[src/rtl/spi_ram_gen2.sv]
// SPI-style command RAM: 2-bit command + WIDTH-bit payload per rx_valid beat; registered reads.
// Optional build macro SPI_RAM_AUTO_INC_EN: post-increment wr/rd addresses on in-range accesses.
module spi_ram_gen2 #(
  parameter int unsigned WIDTH     = 8,
  parameter int unsigned MEM_DEPTH = 256
) (
  input  logic             clk,
  input  logic             rst_n,
  input  logic             rx_valid,
  input  logic [WIDTH+1:0] din,
  output logic [WIDTH-1:0] dout,
  output logic             tx_valid,
  output logic             err_addr
);

  localparam int unsigned     AddrW  = (MEM_DEPTH > 1) ? $clog2(MEM_DEPTH) : 1;
  localparam logic [WIDTH:0]  DepthW = (WIDTH + 1)'(MEM_DEPTH);

  typedef enum logic [1:0] {
    CmdWrAddr = 2'b00,
    CmdWrData = 2'b01,
    CmdRdAddr = 2'b10,
    CmdRdData = 2'b11
  } cmd_e;

  cmd_e             cmd;
  logic [WIDTH-1:0] payload;

  logic [WIDTH-1:0] wr_addr_q, wr_addr_d;
  logic [WIDTH-1:0] rd_addr_q, rd_addr_d;
  logic [WIDTH-1:0] dout_q, dout_d;
  logic             tx_valid_q, tx_valid_d;
  logic             err_q, err_d;

  logic             wr_in_range, rd_in_range;
  logic             mem_we;
  logic [AddrW-1:0] wr_idx, rd_idx;

  logic [WIDTH-1:0] mem_q [MEM_DEPTH];

  assign cmd     = cmd_e'(din[WIDTH+1:WIDTH]);
  assign payload = din[WIDTH-1:0];

  // Compare one bit wider so MEM_DEPTH == 2**WIDTH is representable.
  assign wr_in_range = {1'b0, wr_addr_q} < DepthW;
  assign rd_in_range = {1'b0, rd_addr_q} < DepthW;
  assign wr_idx      = wr_addr_q[AddrW-1:0];
  assign rd_idx      = rd_addr_q[AddrW-1:0];

`ifdef SPI_RAM_AUTO_INC_EN
  localparam logic [WIDTH-1:0] LastAddr = WIDTH'(MEM_DEPTH - 1);

  function automatic logic [WIDTH-1:0] next_addr(input logic [WIDTH-1:0] a);
    if (a == LastAddr) begin
      return '0;
    end
    return a + 1'b1;
  endfunction
`endif

  always_comb begin
    wr_addr_d  = wr_addr_q;
    rd_addr_d  = rd_addr_q;
    dout_d     = dout_q;
    tx_valid_d = 1'b0;
    err_d      = 1'b0;
    mem_we     = 1'b0;

    if (rx_valid) begin
      unique case (cmd)
        CmdWrAddr: wr_addr_d = payload;
        CmdWrData: begin
          if (wr_in_range) begin
            mem_we = 1'b1;
`ifdef SPI_RAM_AUTO_INC_EN
            wr_addr_d = next_addr(wr_addr_q);
`endif
          end else begin
            err_d = 1'b1;
          end
        end
        CmdRdAddr: rd_addr_d = payload;
        CmdRdData: begin
          tx_valid_d = 1'b1;
          if (rd_in_range) begin
            dout_d = mem_q[rd_idx];
`ifdef SPI_RAM_AUTO_INC_EN
            rd_addr_d = next_addr(rd_addr_q);
`endif
          end else begin
            dout_d = '0;
            err_d  = 1'b1;
          end
        end
      endcase
    end
  end

  always_ff @(posedge clk or negedge rst_n) begin
    if (!rst_n) begin
      wr_addr_q  <= '0;
      rd_addr_q  <= '0;
      dout_q     <= '0;
      tx_valid_q <= 1'b0;
      err_q      <= 1'b0;
    end else begin
      wr_addr_q  <= wr_addr_d;
      rd_addr_q  <= rd_addr_d;
      dout_q     <= dout_d;
      tx_valid_q <= tx_valid_d;
      err_q      <= err_d;
    end
  end

  // Storage is deliberately outside the reset domain so contents survive rst_n.
  always_ff @(posedge clk) begin
    if (mem_we) begin
      mem_q[wr_idx] <= payload;
    end
  end

  assign dout     = dout_q;
  assign tx_valid = tx_valid_q;
  assign err_addr = err_q;

endmodule
[config.mk]
export PLATFORM = asap7
export DESIGN_NAME = spi_ram_gen2
export DESIGN_NICKNAME = d
export VERILOG_FILES = /design/src/rtl/spi_ram_gen2.sv
export SDC_FILE = /design/constraint.sdc
export NUM_CORES = 2
export LEC_CHECK = 0
export BUFFER_PORTS_ARGS = -buffer_cell BUFx2_ASAP7_75t_R
export CAP_MARGIN = 20
export CORE_MARGIN = 1
export CORE_UTILIZATION = 55
export CORNER = BC
export DETAILED_ROUTE_END_ITERATION = 8
export PLACE_DENSITY = 0.79
export SKIP_CTS_REPAIR_TIMING = 1
export SYNTH_ARGS = -nofsm -noshare
export SYNTH_HDL_FRONTEND = slang
export SYNTH_SLANG_ARGS = --single-unit
[constraint.sdc]
# times in ps, capacitances in fF
create_clock -name clk -period 310 [get_ports clk]
set_input_delay 0 -clock clk [delete_from_list [all_inputs] [get_ports clk]]
set_output_delay 0 -clock clk [all_outputs]
set_load 2 [all_outputs]
Word-level counts from Yosys, hierarchy flattened
Memory sizes are Yosys's and may differ from the RTL's. A register that Yosys moved wholly into a read port is not among the register bits.
Cells that the tools add are included.

storage, ports and cells
  register bits after elaboration = 17
  RAM bits = 2048
  word-level logic and storage cells = 18
  memories kept = 1

cells by class
  equality and inequality tests = 3
  multiplexer cells = 6
  reductions and logical operators = 5

memories
  name   depth  bits a word  rd ports  clocked after memory_dff  wr ports  line  text
  mem_q  256    8            1         1                         1         39    logic [WIDTH-1:0] mem_q [MEM_DEPTH];

operator list
  operator                                             number
  2-to-1 mux 1 bit                                     6
  AND reduction 2 bit                                  3
  equality test 2 bit, second input constant           2
  equality test 2 x 1 -> 1 bit, second input constant  1
  zero test 2 bit                                      1
  zero test 1 bit                                      1

Logic depth before layout (Yosys ltp)
  word-level depth = 5
  mapped depth = 11
  gate-level depth less buffers = 8

Least setup slack after synthesis
Ideal clock, no wire load.

  path type = register to register
  start point = register rd_addr_q[0]
  end point = register dout_q[3] (netlist: dout[3]), read port of mem_q
  arrival = 267.6 ps
  setup slack = 36.8 ps
  cell stages (with the launch flop) = 11
  buffers on the path = 4
  period minus slack after synthesis = 273.2 ps
  cell sequence = DFFASRHQNx1 -> BUFx6f -> BUFx4f -> BUFx3 -> BUFx2 -> OA211x2 -> OR4x1 -> AND3x1 -> OA33x2 -> OA211x2 -> OA222x2

RTL lines
  element                   line  text
  start: declaration        30    logic [WIDTH-1:0] rd_addr_q, rd_addr_d;
  start signal: assignment  108   rd_addr_q <= rd_addr_d;
  end: declaration          31    logic [WIDTH-1:0] dout_q, dout_d;

==> impl_metrics.env <==
export IMPL_slowest_delay_ps=46
export IMPL_antenna_cells=0
export IMPL_slowest_stage="DFFASRHQNx1"
export IMPL_area_growth_pct=5.89
export IMPL_critPathLaunchType="flop"
export IMPL_synth_distinct_cells=37
export IMPL_total_power_uw=27100
export IMPL_clockBufferDepth=3
export IMPL_core_um2=2500
export IMPL_slew_violations=0
export IMPL_cp_num_buf_inv=5
export IMPL_gp_congestion=0.605
export IMPL_crit_path_max_fanout=21
export IMPL_slew_headroom=0.299
export IMPL_port_buffers=21
export IMPL_fmax_mhz=2720
export IMPL_die_w_um=52.2
export IMPL_power_switching_uw=7400
export IMPL_syn_avg_cell_area_um2=0.130
export IMPL_dp_final_hpwl_um=22200
export IMPL_postSynthCellCount=10700
export IMPL_crit_cells=12
export IMPL_cts_clk_slew_worst_paths_ps=15
export IMPL_numCtsBuffers=101
export IMPL_yosysMostFrequentCell="AO21x1"
export IMPL_synth_seq_cells=2073
export IMPL_num_rows=185
export IMPL_finalHoldViolCount=0
export IMPL_worst_clock_skew_ps=14.6
export IMPL_layout_drive_gt1_share=0.222
export IMPL_clkLatencyLatePin_ps=90
export IMPL_grt_usage=0.143
export IMPL_crit_path_end_kind="flop"
export IMPL_reg2regPathDepth=12
export IMPL_crit_type="reg -> reg"
export IMPL_max_cap_viol_count=0
export IMPL_nets=10500
export IMPL_htreeDepth=3
export IMPL_grt_overflow_total=0
export IMPL_vdd_ir_drop_max_uv=9230
export IMPL_root_buffer="BUFx16f"
export IMPL_crit_required_ps=389
export IMPL_post_drt_wl_per_cell_um=3.07
export IMPL_leakage_uw=0.949
export IMPL_die_area_um2=2720
export IMPL_multi_input_area_um2=691
export IMPL_vias=96700
export IMPL_placed_cells=10800
export IMPL_power_frac_seq=0.434
export IMPL_setup_ws_ps=-57.6
export IMPL_m2_length_um=11400
export IMPL_die_h_um=52.2
export IMPL_swShare=0.273
export IMPL_routed_via_density=8.67
export IMPL_fin_crit_sh=1.19
export IMPL_synth_seq_area_share=0.438
export IMPL_syn_area_um2=1390
export IMPL_synthTopCellsByArea="DFFHQNx1, AO21x1, NOR2x1, OA211x2, BUFx2"
export IMPL_synth_top_area_cell="DFFHQNx1"
export IMPL_yosys_top_cells_count="AO21x1, NOR2x1, DFFHQNx1, BUFx2, NAND2x1"
export IMPL_grt_max_degree=84
export IMPL_share_comb_of_total_power=0.232
export IMPL_p_clk_frac=0.334
export IMPL_fill_cells=11400
export IMPL_drt_pre_antenna_iters=6
export IMPL_m4_length_um=5330
export IMPL_start_util=0.553
export IMPL_power_density_nw_per_um2=18500
export IMPL_cts_tree="done"
export IMPL_status="finished with violations"
export IMPL_crit_chain="BUFx6f, INVx11, BUFx3, BUFx10, BUFx12f, OA211x2, OA21x2, OR4x1, AO33x2, AO21x1, OA211x2, AO21x1"
export IMPL_ant_nets=0
export IMPL_wl_um=34300
export IMPL_drt_iter0_markers=2495
export IMPL_min_path_cells=5
export IMPL_cts_sinks=2073
export IMPL_regArea_um2=607
export IMPL_ios=23
export IMPL_critPathTopFamily="compound AO/OA/AOI/OAI gates"
export IMPL_m3_length_um=16600
export IMPL_setup_violations=8
export IMPL_min_period_ps=368
export IMPL_netlist_area_leader_share=0.431
export IMPL_synth_main_ff_cell="DFFHQNx1"
export IMPL_rsz0062_at_grt="true"
export IMPL_intPower_uw=19700
export IMPL_hold_class="in -> reg"
export IMPL_violations="negative setup slack"
export IMPL_tightest_slew_ps=224
export IMPL_cp_arrival_ps=446
export IMPL_grt_pass1_vias=83600
export IMPL_fin_cells=11200
export IMPL_grt_pass1_wl_um=49200
export IMPL_route_detailed_drc=0
export IMPL_yosys_warnings=1
export IMPL_setup_tns_ps=-405
export IMPL_synthArstFlopShare=0.0121
[power by group through the flow]
stage	logic, uW	clock network, uW	registers, uW
global route	6450	9310	11800
detailed placement	5910	0	12100
CTS	5940	9040	11800
finish	6290	9060	11800
floorplan	4810	0	12100
global placement	5880	0	12100
[layout make-up]
| type | instances | share of cell area |
|---|---|---|
| Sequential cell | 2073 | 0.414 |
| Tap cell | 557 | 0.0111 |
| Timing Repair inverter | 1 | 0.0000596 |
| Tie cell | 26 | 0.000775 |
| Clock inverter | 27 | 0.00282 |
| Timing Repair Buffer | 659 | 0.0509 |
| Clock buffer | 155 | 0.0376 |
| Inverter | 390 | 0.0118 |
| Multi-Input combinational cell | 7262 | 0.471 |
[tightest hold or removal path, cell delays in order]
cell and delay, ps:
BUFx2 11, BUFx2 12, BUFx2 12, BUFx5 20, AO21x1 27
[flip-flops by register name (all words and copies together) (netlist names)]
signal     flops
wr_addr_q      8
dout           8
tx_valid       1
rd_addr_q      8
mem_q       2048
[cells in the final DEF, fill, tap and decap left out, types with 11 or more instances in the layout]
master,netlist,final
AO21x1,2356,2354
AOI211x1,198,198
OR2x2,359,359
OR3x1,35,34
AO33x2,57,57
BUFx12,0,18
DFFASRHQNx1,25,25
TIEHIx1,1,25
OA33x2,58,58
INVx3,0,11
NAND2x1,625,624
AND3x1,32,31
BUFx6f,7,161
INVx1,387,385
OR4x1,99,99
DFFHQNx1,2048,2048
AO32x1,27,27
BUFx2,866,77
BUFx3,64,361
OA211x2,580,580
NOR2x1,2172,2170
OAI21x1,148,148
AND2x2,399,394
OA221x2,22,22
BUFx24,0,105
AO221x1,57,57
BUFx4f,6,28
OA21x2,12,12
BUFx12f,0,43
[cells by family after synthesis]
family | Yosys count | share of synthesized area
other | 2 | 0.0000632
buffers and inverters | 1333 | 0.0632
AO/OA/AOI/OAI | 3534 | 0.262
flip-flops | 2073 | 0.438
AND/OR/NAND/NOR | 3728 | 0.237
[final timing paths]
path / start / to / slack, ps
worst max-delay path: rd_addr_q[0] / dout[4] / -58
min in group asynchronous: rst_n / tx_valid / 13
worst min register to register: mem_q[115][0] / mem_q[115][0] / 47
max in group asynchronous: rst_n / wr_addr_q[6] / 253
worst max register to register: rd_addr_q[0] / dout[4] / -58
worst min-delay path: din[6] / mem_q[68][6] / 6
[stage by stage]
stage / hold slack, ps / area (um^2) / utilization / setup WS [ps]
after floorplan: -16.9 / 1390 / - / 36.8
after global placement: 11.5 / 1390 / 0.555 / -24.5
after detailed placement: 10.8 / 1390 / 0.555 / -22.6
after CTS: -96.1 / 1450 / 0.579 / -34.1
after global routing: -0.524 / 1470 / 0.586 / -52.8
final: 5.84 / 1470 / 0.586 / -57.6
[per-layer routing]
layer	global-route usage	up-vias	part of all wire
M7	0	-	0
M6	0	0	0.00018
M5	0.0241	10	0.026
M4	0.0406	543	0.16
M3	0.294	7575	0.48
M2	0.337	53000	0.33
M1	-	35600	-
Power figures use the tool's default switching activity.
